$ cat config.mk
export PLATFORM = ihp-sg13g2
export DESIGN_NAME = fetch_stage
export DESIGN_NICKNAME = d
export VERILOG_FILES = /design/src/rtl/fetch_stage_pkg.sv /design/src/rtl/fetch_stage_perf_ctr.sv /design/src/rtl/fetch_stage.sv
export SDC_FILE = /design/constraint.sdc
export NUM_CORES = 1
export LEC_CHECK = 0
export ABC_AREA = 1
export BUFFER_PORTS_ARGS = -buffer_cell sg13g2_buf_2
export CORE_ASPECT_RATIO = 0.9
export CORE_MARGIN = 35
export CORE_UTILIZATION = 29
export CTS_CLUSTER_DIAMETER = 30
export DETAILED_ROUTE_END_ITERATION = 10
export PLACE_DENSITY_LB_ADDON = 0.05
export SLEW_MARGIN = 10
export SYNTH_ARGS = -nofsm -noshare
export SYNTH_HDL_FRONTEND = slang
export SYNTH_HIERARCHICAL = 1
export SYNTH_SLANG_ARGS = --single-unit
$ cat constraint.sdc
create_clock -name CLK -period 3.7 [get_ports CLK]
set_input_delay 0.185 -clock CLK [delete_from_list [all_inputs] [get_ports CLK]]
set_output_delay 0.185 -clock CLK [all_outputs]
set_load 0.03 [all_outputs]
$ cat src/rtl/fetch_stage_pkg.sv
// Shared pipeline package: widths, NOP encoding, default halt opcode and fetch FSM states.
package fetch_stage_pkg;

    localparam int unsigned PC_W     = 32;
    localparam int unsigned INSTR_W  = 32;
    localparam int unsigned OPCODE_W = 6;
    localparam int unsigned CNT_W    = 32;

    localparam logic [INSTR_W-1:0]  NOP_INSTR           = 32'h0000_0000;
    localparam logic [OPCODE_W-1:0] HALT_OPCODE_DEFAULT = 6'b111111;

    typedef enum logic [0:0] {
        RUN    = 1'b0,
        HALTED = 1'b1
    } fetch_state_e;

    // IF/ID pipeline register payload
    typedef struct packed {
        logic [INSTR_W-1:0] instr;
        logic [PC_W-1:0]    pc_plus4;
        logic               valid;
    } ifid_t;

endpackage

$ cat src/rtl/fetch_stage_perf_ctr.sv
// Saturating event counter with synchronous clear; used for fetch stall/flush statistics.
module fetch_perf_ctr
    import fetch_stage_pkg::*;
(
    input  logic             clk,
    input  logic             rst,
    input  logic             inc,
    output logic [CNT_W-1:0] cnt
);

    localparam logic [CNT_W-1:0] CNT_MAX = '1;

    always_ff @(posedge clk) begin
        if (rst) begin
            cnt <= '0;
        end else if (inc && (cnt != CNT_MAX)) begin
            cnt <= cnt + CNT_W'(1);
        end
    end

endmodule

$ cat src/rtl/fetch_stage.sv
// MIPS instruction-fetch stage: PC, IF/ID register, RUN/HALTED control.
// Optional stall/flush performance counters are built when FETCH_PERF_CNT_EN is defined.
module fetch_stage
    import fetch_stage_pkg::*;
#(
    parameter logic [PC_W-1:0]     RESET_PC    = 32'h0000_0000,
    parameter logic [OPCODE_W-1:0] HALT_OPCODE = HALT_OPCODE_DEFAULT
)(
    input  logic               CLK,
    input  logic               RST,
    input  logic               StallF,
    input  logic               FlushD,
    input  logic               BranchTaken,
    input  logic [PC_W-1:0]    BranchTarget,
    output logic [PC_W-1:0]    InsAddr,
    input  logic [INSTR_W-1:0] InsData,
    output logic [PC_W-1:0]    PCPlus4D,
    output logic [INSTR_W-1:0] InstrD,
    output logic               ValidD,
    output logic               Halted
`ifdef FETCH_PERF_CNT_EN
    ,
    output logic [CNT_W-1:0]   PerfStall,
    output logic [CNT_W-1:0]   PerfFlush
`endif
);

    fetch_state_e      state_q, state_d;
    logic [PC_W-1:0]   pc_q, pc_d;
    ifid_t             ifid_q, ifid_d;
    logic [PC_W-1:0]   pc_plus4;
    logic [PC_W-1:0]   branch_pc;
    logic              halt_hit;

    assign pc_plus4  = pc_q + PC_W'(4);
    assign branch_pc = BranchTarget & ~PC_W'(3);
    assign halt_hit  = (InsData[INSTR_W-1 -: OPCODE_W] == HALT_OPCODE);

    always_ff @(posedge CLK) begin
        if (RST) begin
            state_q <= RUN;
            pc_q    <= RESET_PC;
            ifid_q  <= '{instr: NOP_INSTR, pc_plus4: '0, valid: 1'b0};
        end else begin
            state_q <= state_d;
            pc_q    <= pc_d;
            ifid_q  <= ifid_d;
        end
    end

    // Next-PC, next-state and IF/ID selection; a redirect always beats stall and halt
    always_comb begin
        state_d = state_q;
        pc_d    = pc_q;
        ifid_d  = ifid_q;

        if (BranchTaken) begin
            pc_d    = branch_pc;
            state_d = RUN;
        end else if (StallF || (state_q == HALTED)) begin
            pc_d = pc_q;
        end else if (halt_hit && !FlushD) begin
            pc_d    = pc_q;
            state_d = HALTED;
        end else begin
            pc_d = pc_plus4;
        end

        if (FlushD || BranchTaken) begin
            ifid_d = '{instr: NOP_INSTR, pc_plus4: '0, valid: 1'b0};
        end else if (StallF) begin
            ifid_d = ifid_q;
        end else if (state_q == HALTED) begin
            ifid_d = '{instr: NOP_INSTR, pc_plus4: '0, valid: 1'b0};
        end else begin
            ifid_d = '{instr: InsData, pc_plus4: pc_plus4, valid: 1'b1};
        end
    end

    assign InsAddr  = pc_q;
    assign InstrD   = ifid_q.instr;
    assign PCPlus4D = ifid_q.pc_plus4;
    assign ValidD   = ifid_q.valid;
    assign Halted   = (state_q == HALTED);

`ifdef FETCH_PERF_CNT_EN
    logic stall_evt;
    logic flush_evt;

    assign stall_evt = StallF && !BranchTaken && (state_q == RUN);
    assign flush_evt = FlushD || BranchTaken;

    fetch_perf_ctr u_stall_ctr (
        .clk (CLK),
        .rst (RST),
        .inc (stall_evt),
        .cnt (PerfStall)
    );

    fetch_perf_ctr u_flush_ctr (
        .clk (CLK),
        .rst (RST),
        .inc (flush_evt),
        .cnt (PerfFlush)
    );
`endif

endmodule

Yosys cells after proc, flatten, opt, wreduce, memory -nomap -nowiden --
Cells that the tools add are included.
Word-level totals: register bits after elaboration 98, input bits 69, output and inout bits 98
Operators by class: $add $sub $neg 1, equal/unequal tests 3, multiplexer cells 4, bitwise gates (word level) 2, reduce and logical (&&, ||, !) cells 9
Operators by type and width (count):
- $mux W32 | 3
- $mux W65 | 1
- $add A32 B3 Y32 const B | 1
- $eq A6 B6 Y1 const B | 1
- $reduce_and A2 Y1 | 3
- $ne A2 B2 Y1 const B | 2
- $reduce_or A2 Y1 | 2
- $logic_or A1 B1 Y1 | 2
- $not A1 Y1 | 2
- $logic_and A1 B1 Y1 | 1
- $logic_not A1 Y1 | 1

Longest topological paths before layout --
Gate-level depths: netlist of run 1.
depth after elaboration 5, gate-level depth with buffers 15, depth with buffers taken out 15

Worst setup path before layout of run 1 --
No wires, ideal clock.
path type reg-to-reg, start register pc_q[2], in the netlist InsAddr[2], end register pc_q[31], in the netlist InsAddr[31], arrival time 2.274 ns, setup slack 1.300 ns, stages on the path, launching flop included 16, buffers on the path 0, clock period less this slack 2.400 ns, cell sequence dfrbpq_1 > nand2_2 > nor3_2 > nand4_1 > nor3_2 > nand4_1 > nor3_2 > nand4_1 > nor3_2 > nand3_1 > nor2_2 > nand3_1 > nand2_1 > nand2_1 > nand2_1 > a21oi_1
Between the ends: word-level cells in the longest chain between the ends 4
Ends and longest elaborated chain:
- start: declaration | line fetch_stage.sv:29 | logic [PC_W-1:0] pc_q, pc_d;
- start signal: assignment | line fetch_stage.sv:46 | pc_q <= pc_d;
- $add A32 B3 Y32 | line fetch_stage.sv:35 | assign pc_plus4 = pc_q + PC_W'(4);
- $mux W32 | line fetch_stage.sv:62 | end else if (halt_hit && !FlushD) begin
- $mux W32 | line fetch_stage.sv:60 | end else if (StallF || (state_q == HALTED)) begin
- $mux W32 | line fetch_stage.sv:57 | if (BranchTaken) begin
Every way passes these cells. The select of a mux whose other input is x is not followed. A chain may end at the register's enable or synchronous reset.

Worst setup path after layout of run 1 --
start register pc_q[2], in the netlist InsAddr[2], end register ifid_q (netlist bit PCPlus4D[31])
Between the ends: word-level cells in the longest chain between the ends 2
Ends and longest elaborated chain:
- $add A32 B3 Y32 | line fetch_stage.sv:35
- $mux W65 | line fetch_stage.sv:73 | end else if (state_q == HALTED) begin
- end signal: assignment | line fetch_stage.sv:43 | ifid_q <= '{instr: NOP_INSTR, pc_plus4: '0, valid: 1'b0};
- end signal: assignment | line fetch_stage.sv:47 | ifid_q <= ifid_d;
- end: declaration | line fetch_stage.sv:30 | ifid_t ifid_q, ifid_d;
Every way passes these cells.

==> impl_metrics.csv, run 1 <==
group,metric,value,unit
timing,drv_fanout,1,
logic_synthesis,avgSynthCellArea,16.92,um^2
clocking,cts_resized,0,
logic_synthesis,yosysTopAreaCellShare,58.30,%
final_layout,utilization,41.22,%
drt,metal2Wirelength,12270,um
critical_path,required,3.88,ns
floorplan,num_tap_cells,0,
outcome,violations,"max-fanout violations",
critical_path,rrSetupSlack,0.79,ns
timing,worst_pin_slew,0.3301,ns
logic_synthesis,yosysWarnings,3,
drt,totalWireLength,23040,um
drt,drt-initial-drc-count,132,
placement,port_buffers,160,
hold_path,holdCritPathClass,"in -> reg",
final_layout,fin_nets,817,
drt,vias_per_cell,5.324,
grt,grt_pass1_vias,4294,
clocking,clk_latency,0.30,ns
floorplan,initial_core_util,30.08,%
power_and_ir_drop,power_density,236.4,nW/um^2
power_and_ir_drop,p_comb_share,6.8,%
grt,grt_max_degree,17,
final_layout,nFillCells,1690,
drt,final_antenna_net_count,0,
logic_synthesis,synth_cell_type_count,26,
clocking,cts_hold_buf,0,
hold_path,whs_endpoint,"InstrD[13]",
clocking,clk_path_buf_depth,2,
critical_path,worstRegToRegCells,15,
logic_synthesis,yosys-top-cells-area,"dfrbpq_1, a22oi_1, nand2_1, a21oi_1, nor2_1",
timing,slew_violations,0,
final_layout,insertedDiodeCount,0,
timing,final.setup.tns,0,ns
logic_synthesis,synthesis.area,7902,um^2
grt,antenna_found_initial,0,
timing,fmax,344.2,MHz
floorplan,rows,40,
timing,fin_worst_skew,0.01094,ns
power_and_ir_drop,power_switching,0.0004416,W
logic_synthesis,yosys_most_used_dff,"dfrbpq_1",
drt,drc,0,
power_and_ir_drop,cellLeakagePower,1009,nW
clocking,numCtsBuffers,17,
critical_path,cp.arrival,3.08,ns
clocking,cts_tree,"done",
critical_path,r2r-start,"InsAddr[2]",
logic_synthesis,yosysTopAreaCell,"dfrbpq_1",
floorplan,die_area,55290,um^2
floorplan,coreArea,26270,um^2
clocking,postCtsSetupRepairBufs,0,
logic_synthesis,synthCells,467,
power_and_ir_drop,p_int,0.002117,W
drt,route.metal3.wl,10770,um
timing,fin_crit_sh,78.52,%
floorplan,die_w,244.0,um
outcome,status,"finished with violations",
power_and_ir_drop,seqPwrFrac,55.7,%
placement,dp_hpwl,19250,um
clocking,path_clk_slew,0.03,ns
logic_synthesis,synth-seq-cells,94,
drt,vias,3982,
power_and_ir_drop,vdd_drop_max,3.563,mV
hold_path,hold_depth,3,
timing,finalHoldViolations,0,
timing,rsz0062_at_grt,"no",
placement,gp_congestion,0.5645,
floorplan,io_pins,167,
grt,grt_pass1_wl,32880,um
floorplan,die_y,226.6,um
grt,grt_usage,5.487,%
clocking,cts_sinks,94,
timing,finalSetupViolations,0,
critical_path,critPathKind,"reg -> reg",
drt,drtPass1Iterations,4,
logic_synthesis,seq_area_frac_synth,58.30,%
critical_path,critPathCaptureType,"flip-flop",
critical_path,start_kind,"flip-flop",
final_layout,drive_gt1_share,24.47,%
clocking,root_buffer,"buf_8",
grt,grt_overflow_total,0,
drt,route.metal4.wl,6,um
critical_path,crit_fanout,5,
clocking,htree_levels,4,
timing,max-slew-margin-rel,86.83,%
drt,wire_per_inst,30.80,um
hold_path,min-delay-start,"InsData[13]",
run,cap_violations,0,
power_and_ir_drop,p_sw_share,17.25,%
critical_path,r2r_end,"PCPlus4D[31]",
power_and_ir_drop,clkPwrFrac,37.5,%
timing,period_needed,2.905,ns
final_layout,synthToLayoutAreaGrowth,37.06,%
[layout by cell type, fill, tap and decap left out, types with 4 or more instances in the layout]
cell,netlist,layout
xnor2_1,8,8
tielo,1,4
xor2_1,9,9
nor3_2,4,4
nand4_1,4,4
nand2_1,78,78
nor2b_1,6,6
a21oi_1,62,62
buf_1,36,44
buf_2,0,160
dfrbpq_1,94,94
o21ai_1,5,5
a22oi_1,68,68
nand3_1,9,9
buf_16,0,16
tiehi,1,94
nor2_1,49,49
inv_1,21,23
[metrics by stage]
stage	hold WS [ns]	instance area, um^2	setup slack (ns)	power [W]	cells
after floorplan	0.3093	8598	1.300	0.001535	563
after global placement	0.2948	10070	0.8319	0.001612	729
after detailed placement	0.2960	10070	0.7497	0.001613	729
after CTS	0.05551	10830	0.7438	0.002585	748
after global routing	0.03183	10830	0.3493	0.002644	748
final	0.07294	10830	0.7946	0.002560	748
[power by group through the flow]
| stage | Clock [W] | Combinational [W] | Sequential (W) |
|---|---|---|---|
| 5_1_grt | 0.00102 | 0.000194 | 0.00143 |
| 3_3_place_gp | 0 | 0.000176 | 0.00144 |
| 3_5_place_dp | 0 | 0.000176 | 0.00144 |
| 4_1_cts | 0.000983 | 0.000177 | 0.00142 |
| 2_1_floorplan | 0 | 0.0000764 | 0.00146 |
| 6_report | 0.000961 | 0.000174 | 0.00142 |
[cell type report]
type	count	area, um^2	share of cell area [%]
Tie cell	98	711.2	6.567
Clock buffer	17	749.3	6.919
Timing Repair Buffer	204	1771	16.35
Clock inverter	2	10.89	0.1005
Inverter	21	114.3	1.055
Sequential cell	94	4605	42.52
Multi-Input combinational cell	312	2869	26.49
[state kept, by name, summed over array words and instances, names as in the netlist]
register,cells
InstrD,32
InsAddr,30
PCPlus4D,30
ValidD,1
Halted,1
[critical path: stages, from the launching register on]
cell and delay (ns):
dfrbpq_1 0.24, nand2_2 0.10, nor3_2 0.18, nand4_1 0.26, nor3_2 0.18, nand4_1 0.33, nor3_2 0.22, nand4_1 0.26
nor3_2 0.20, nand3_1 0.27, nor2_2 0.15, nand3_1 0.16, nand2_1 0.06, nand2_1 0.07, nand2_1 0.05, a21oi_1 0.06
[layer usage]
layer | part of all wire (%) | vias up | GRT usage, %
Metal1 | - | 2147 | -
Metal5 | 0 | - | 0
Metal2 | 53 | 1831 | 12.82
Metal3 | 47 | 4 | 9.430
Metal4 | 0.026 | 0 | 0
[cell families after synthesis]
kind of cell	after synthesis	synth area share (%)
DFF	94	58.30
and+or+nand+nor	159	15.96
xor gates and xnor gates	17	3.124
buffers and inverters	59	5.237
AOI/OAI and AO/OA	136	17.19
other	2	0.1838
[synth_stat cells, types with 2 or more instances]
| library cell | number |
|---|---|
| nand2b_1 | 2 |
| dfrbpq_1 | 94 |
| nand3_1 | 9 |
| inv_1 | 21 |
| a22oi_1 | 68 |
| and2_1 | 2 |
| nand2_1 | 78 |
| o21ai_1 | 5 |
| nor2b_1 | 6 |
| nor3_2 | 4 |
| nor2_1 | 49 |
| xnor2_1 | 8 |
| buf_1 | 36 |
| nand4_1 | 4 |
| xor2_1 | 9 |
| a21oi_1 | 62 |
[how the worst max path moves through the flow]
stage                     from      endpoint  slack, ns  cells past startpoint
floorplan           InsAddr[2]   InsAddr[31]       1.30                     15
global placement    InsAddr[2]   InsAddr[31]       0.83                     15
detailed placement  InsAddr[2]  PCPlus4D[31]       0.75                     15
CTS                 InsAddr[2]  PCPlus4D[31]       0.74                     15
global route        InsAddr[2]  PCPlus4D[31]       0.35                     15
finish              InsAddr[2]  PCPlus4D[31]       0.79                     15
No activity file was read; power rests on OpenSTA's default activity.
==> run 2: changes to the inputs <==
- ABC_AREA: 1 -> 0
- clock period: 3.7 -> 2.75 ns (I/O delays scaled with it)
==> impl_metrics.csv, run 2 <==
group,metric,value,unit
timing,fin_crit_sh,67.91,%
floorplan,io_pins,167,
timing,fmax,535.5,MHz
logic_synthesis,synth_cell_type_count,31,
critical_path,required,2.93,ns
timing,finalHoldViolations,0,
final_layout,drive_gt1_share,22.72,%
critical_path,worstRegToRegCells,6,
logic_synthesis,yosys_most_used_dff,"dfrbpq_1",
final_layout,stdcell_area,11760,um^2
outcome,violations,"max-fanout violations",
power_and_ir_drop,power_density,297.3,nW/um^2
drt,final_antenna_net_count,0,
grt,antenna_found_initial,0,
logic_synthesis,yosysTopAreaCellShare,51.74,%
placement,port_buffers,160,
drt,drtPass1Iterations,4,
final_layout,fin_nets,870,
floorplan,rows,43,
critical_path,cp.arrival,2.05,ns
clocking,cts_tree,"done",
critical_path,critPathCaptureType,"flip-flop",
timing,drv_fanout,1,
drt,drt-initial-drc-count,160,
logic_synthesis,yosys-top-cells-area,"dfrbpq_1, xnor2_1, a22oi_1, nor2_1, o21ai_1",
floorplan,coreArea,29960,um^2
floorplan,die_w,254.7,um
grt,grt_pass1_wl,37620,um
timing,final.setup.tns,0,ns
clocking,cts_resized,0,
power_and_ir_drop,vdd_drop_max,9.562,mV
grt,grt_util_metal3,9.363,%
run,cap_violations,0,
hold_path,hold_depth,3,
critical_path,worst_path_max_delay_cell,"or4_1",
final_layout,insertedDiodeCount,0,
grt,grt.busiest_layer,"Metal2",
drt,vias,4435,
clocking,numCtsBuffers,17,
final_layout,mostFrequentLayoutCell,"buf_2",
timing,rsz0062_at_grt,"no",
timing,finalSetupViolations,0,
grt,gr-usage-metal4,0,%
placement,gp_congestion,0.5246,
floorplan,die_area,60160,um^2
logic_synthesis,synth.most_common_cell,"dfrbpq_1",
grt,grt_pass1_vias,4794,
floorplan,num_tap_cells,0,
logic_synthesis,yosysTopAreaCell,"dfrbpq_1",
logic_synthesis,synth_commonest_cells,"dfrbpq_1, nor2_1, a22oi_1",
critical_path,start_kind,"flip-flop",
clocking,path_clk_slew,0.03,ns
grt,grt_usage,5.733,%
grt,grt_max_degree,17,
logic_synthesis,synthCells,525,
power_and_ir_drop,power.total,0.003496,W
final_layout,largest_reg_flops,32,
drt,vias_per_cell,5.537,
clocking,htree_levels,4,
critical_path,cpPeakStageDelay,0.41,ns
logic_synthesis,seq_area_frac_synth,51.74,%
timing,slew_violations,0,
outcome,status,"finished with violations",
final_layout,layout_common_cells,"buf_2, dfrbpq_1, tiehi",
placement,dp_hpwl,21720,um
clocking,clk_path_buf_depth,2,
power_and_ir_drop,cellLeakagePower,1186,nW
drt,drc,0,
timing,worst_pin_slew,0.6364,ns
grt,grt_use_metal2,14.06,%
logic_synthesis,synthesis.area,8901,um^2
logic_synthesis,synth-seq-cells,94,
logic_synthesis,avgSynthCellArea,16.96,um^2
clocking,postCtsSetupRepairBufs,0,
clocking,clk_latency,0.30,ns
timing,timing.hold.ws,0.02256,ns
critical_path,critPathKind,"reg -> reg",
timing,fin_worst_skew,0.003025,ns
placement,place_area,10900,um^2
clocking,cts_sinks,94,
floorplan,die_y,236.2,um
hold_path,holdCritPathClass,"in -> reg",
critical_path,path_cells,"nand3_1 -> or4_1 -> buf_1 -> nor4_2 -> mux2_1 -> nand3b_1",
clocking,root_buffer,"buf_8",
timing,max-slew-margin-rel,74.62,%
floorplan,initial_core_util,29.71,%
drt,wire_per_inst,32.74,um
clocking,cts_hold_buf,5,
final_layout,synthToLayoutAreaGrowth,32.10,%
logic_synthesis,yosysWarnings,3,
timing,period_needed,1.868,ns
critical_path,crit_fanout,8,
drt,totalWireLength,26220,um
grt,grt_overflow_total,0,
==> run 2: critical path: cells and delay by family (launching register included) <==
kind          cells  cell delay [ns]
flops             1             0.26
buf+inv           1             0.22
mux               1             0.23
simple gates      4             1.05
==> run 2: worst paths after layout <==
check              startpoint      endpoint  slack [ns]
max                InsAddr[2]   InsAddr[25]        0.88
min          BranchTarget[29]   InsAddr[29]        0.02
max reg2reg        InsAddr[2]   InsAddr[25]        0.88
min reg2reg      PCPlus4D[11]  PCPlus4D[11]        0.28
==> run 2: layout make-up <==
cell class	instances	area, um^2
Fill cell	1952	18200
Sequential cell	94	4605
Multi-Input combinational cell	363	3709
Timing Repair Buffer	217	1920
Clock buffer	17	749.3
Tie cell	98	711.2
Inverter	10	54.43
Clock inverter	2	10.89
==> run 2: cells by family after synthesis <==
family / Yosys count / share of synthesized area (%)
and+or+nand+nor: 205 / 21.59
AOI/OAI and AO/OA: 109 / 11.95
DFF: 94 / 51.74
buffers and inverters: 66 / 6.442
xor gates and xnor gates: 46 / 7.502
muxes: 3 / 0.6116
other: 2 / 0.1631
==> run 2: stage by stage <==
| stage | utilization (%) | instances | setup slack [ns] |
|---|---|---|---|
| CTS | 39.20 | 800 | 0.8796 |
| finish | 39.25 | 801 | 0.8824 |
| global placement | 36.39 | 776 | 0.9074 |
| floorplan | - | 621 | 1.346 |
| global route | 39.25 | 801 | 0.7557 |
| detailed placement | 36.39 | 776 | 0.8862 |
==> run 2: power by group <==
part | switching [W] | internal, W
logic | 0.000165 | 0.0000993
clock network | 0.000421 | 0.000873
registers | 0.0000354 | 0.00190
total | 0.000621 | 0.00287
==> run 2: per-layer routing <==
layer | up-vias | wire (um)
Metal1 | 2371 | -
Metal5 | - | 0
Metal3 | 42 | 11620
Metal2 | 2022 | 14450
Metal4 | 0 | 155
==> run 3: changes to the inputs <==
- clock period: 2.75 -> 1.6 ns (I/O delays scaled with it)
==> impl_metrics.csv, run 3 (synthesis results as in run 2) <==
group,metric,value,unit
clocking,root_buffer,"buf_8",
critical_path,cp.arrival,1.68,ns
power_and_ir_drop,power_switching,0.001107,W
final_layout,fin_nets,955,
grt,grt_overflow_total,0,
drt,drt-initial-drc-count,156,
drt,drtPass1Iterations,4,
critical_path,required,1.78,ns
final_layout,stdcell_area,12940,um^2
timing,finalSetupViolations,0,
critical_path,r2r-start,"Halted",
power_and_ir_drop,clkPwrFrac,36.6,%
power_and_ir_drop,p_int,0.005021,W
drt,route.metal3.wl,11920,um
drt,drc,0,
drt,final_antenna_net_count,0,
grt,grt_usage,5.929,%
drt,wire_per_inst,30.66,um
drt,metal2Wirelength,15080,um
hold_path,holdCritPathClass,"in -> reg",
clocking,path_clk_slew,0.03,ns
critical_path,critPathCaptureType,"flip-flop",
timing,period_needed,1.502,ns
critical_path,r2r_end,"InsAddr[2]",
power_and_ir_drop,seqPwrFrac,54.1,%
timing,worst_pin_slew,0.3373,ns
floorplan,initial_core_util,29.71,%
timing,fmax,665.6,MHz
floorplan,num_tap_cells,0,
timing,slew_violations,0,
timing,drv_fanout,1,
power_and_ir_drop,vdd_drop_max,8.041,mV
hold_path,whs_endpoint,"InsAddr[19]",
final_layout,multi_input_area,3712,um^2
outcome,violations,"max-fanout violations",
power_and_ir_drop,cellLeakagePower,1133,nW
final_layout,drive_gt1_share,22.01,%
run,cap_violations,0,
floorplan,coreArea,29960,um^2
critical_path,critPathKind,"in -> reg",
drt,vias_per_cell,5.393,
placement,place_area,11150,um^2
drt,topRoutingLayerUsed,"Metal5",
clocking,clk_path_buf_depth,2,
clocking,numCtsBuffers,17,
drt,totalWireLength,27170,um
timing,fin_crit_sh,93.90,%
outcome,status,"finished with violations",
floorplan,io_pins,167,
placement,gp_congestion,0.5288,
final_layout,mostFrequentLayoutCell,"buf_2",
power_and_ir_drop,p_sw_share,18.06,%
timing,rsz0062_at_grt,"no",
hold_path,hold_depth,3,
critical_path,worstRegToRegCells,7,
hold_path,min-delay-start,"BranchTaken",
floorplan,die_w,254.7,um
critical_path,start_kind,"input pin",
clocking,clk_latency,0.30,ns
final_layout,largest_reg_flops,32,
power_and_ir_drop,power_density,473.7,nW/um^2
grt,grt_pass1_wl,39280,um
final_layout,layout_common_cells,"buf_2, dfrbpq_1, tiehi",
grt,grt_pass1_vias,5188,
placement,dp_hpwl,22110,um
floorplan,die_y,236.2,um
drt,route.metal4.wl,148,um
floorplan,die_area,60160,um^2
power_and_ir_drop,power.total,0.006129,W
timing,final.setup.tns,0,ns
clocking,htree_levels,4,
timing,max-slew-margin-rel,86.55,%
final_layout,nFillCells,1881,
grt,grt_max_degree,17,
clocking,cts_tree,"done",
critical_path,crit_fanout,8,
final_layout,insertedDiodeCount,0,
floorplan,rows,43,
clocking,cts_sinks,94,
timing,fin_worst_skew,0.003096,ns
final_layout,synthToLayoutAreaGrowth,45.35,%
timing,finalHoldViolations,0,
placement,port_buffers,160,
grt,antenna_found_initial,0,
power_and_ir_drop,p_comb_share,9.3,%
drt,vias,4778,
final_layout,seqCellArea,4605,um^2
critical_path,rrSetupSlack,0.13,ns
==> run 3: power by group through the flow <==
| stage | Clock, W | Sequential (W) | Combinational (W) |
|---|---|---|---|
| after floorplan | 0 | 0.00341 | 0.000211 |
| after global placement | 0 | 0.00334 | 0.000476 |
| after detailed placement | 0 | 0.00334 | 0.000480 |
| after CTS | 0.00229 | 0.00331 | 0.000576 |
| after global routing | 0.00238 | 0.00332 | 0.000630 |
| final | 0.00224 | 0.00331 | 0.000570 |
==> run 3: worst max path at each step <==
stage	from	end	slack (ns)
6_report	InsData[31]	InsAddr[2]	0.1
5_1_grt	InsAddr[10]	InsAddr[28]	0.004
4_1_cts	InsData[28]	InsAddr[2]	0.04
3_5_place_dp	InsAddr[12]	InsAddr[28]	0.1
3_3_place_gp	InsAddr[13]	InsAddr[29]	0.13
2_1_floorplan	InsAddr[2]	PCPlus4D[26]	0.20
==> run 3: metal layers <==
metal | global-route usage, % | up-vias
Metal1 | - | 2544
Metal2 | 14.42 | 2193
Metal3 | 9.785 | 39
Metal4 | 0 | 2
Metal5 | 0 | -
==> run 3: metrics by stage <==
stage	util, %	std cells	setup WS [ns]	hold slack (ns)
6_report	43.19	886	0.09755	0.02680
3_5_place_dp	37.23	805	0.09933	0.2565
4_1_cts	43.09	885	0.03636	0.007346
2_1_floorplan	-	621	0.1962	0.1828
3_3_place_gp	37.23	805	0.1314	0.2541
5_1_grt	43.19	886	0.003500	0.02198
==> run 3: worst max-delay path: stages <==
cell and delay, ns:
dlygate4sd3_1 0.36, buf_2 0.08, nor2b_1 0.12, nand4_1 0.13, buf_2 0.16, buf_1 0.14
a21oi_1 0.08, nor3_1 0.05, nor3_1 0.08, dlygate4sd3_1 0.38
==> run 3: what timing repair did <==
action	4_1_cts	5_1_grt
endpoints found under the hold margin	60	0
hold buffers	61	0
setup buffers	0	1
resized for setup	0	3
setup endpoints to repair	0	6
==> run 3: final cells by class <==
type | instances | area share [%]
clock buffer | 17 | 5.792
clock inverter | 2 | 0.08414
inverter | 10 | 0.4207
multi-input combinational | 363 | 28.69
sequential | 94 | 35.59
tie | 98 | 5.497
timing repair buffer | 302 | 23.92
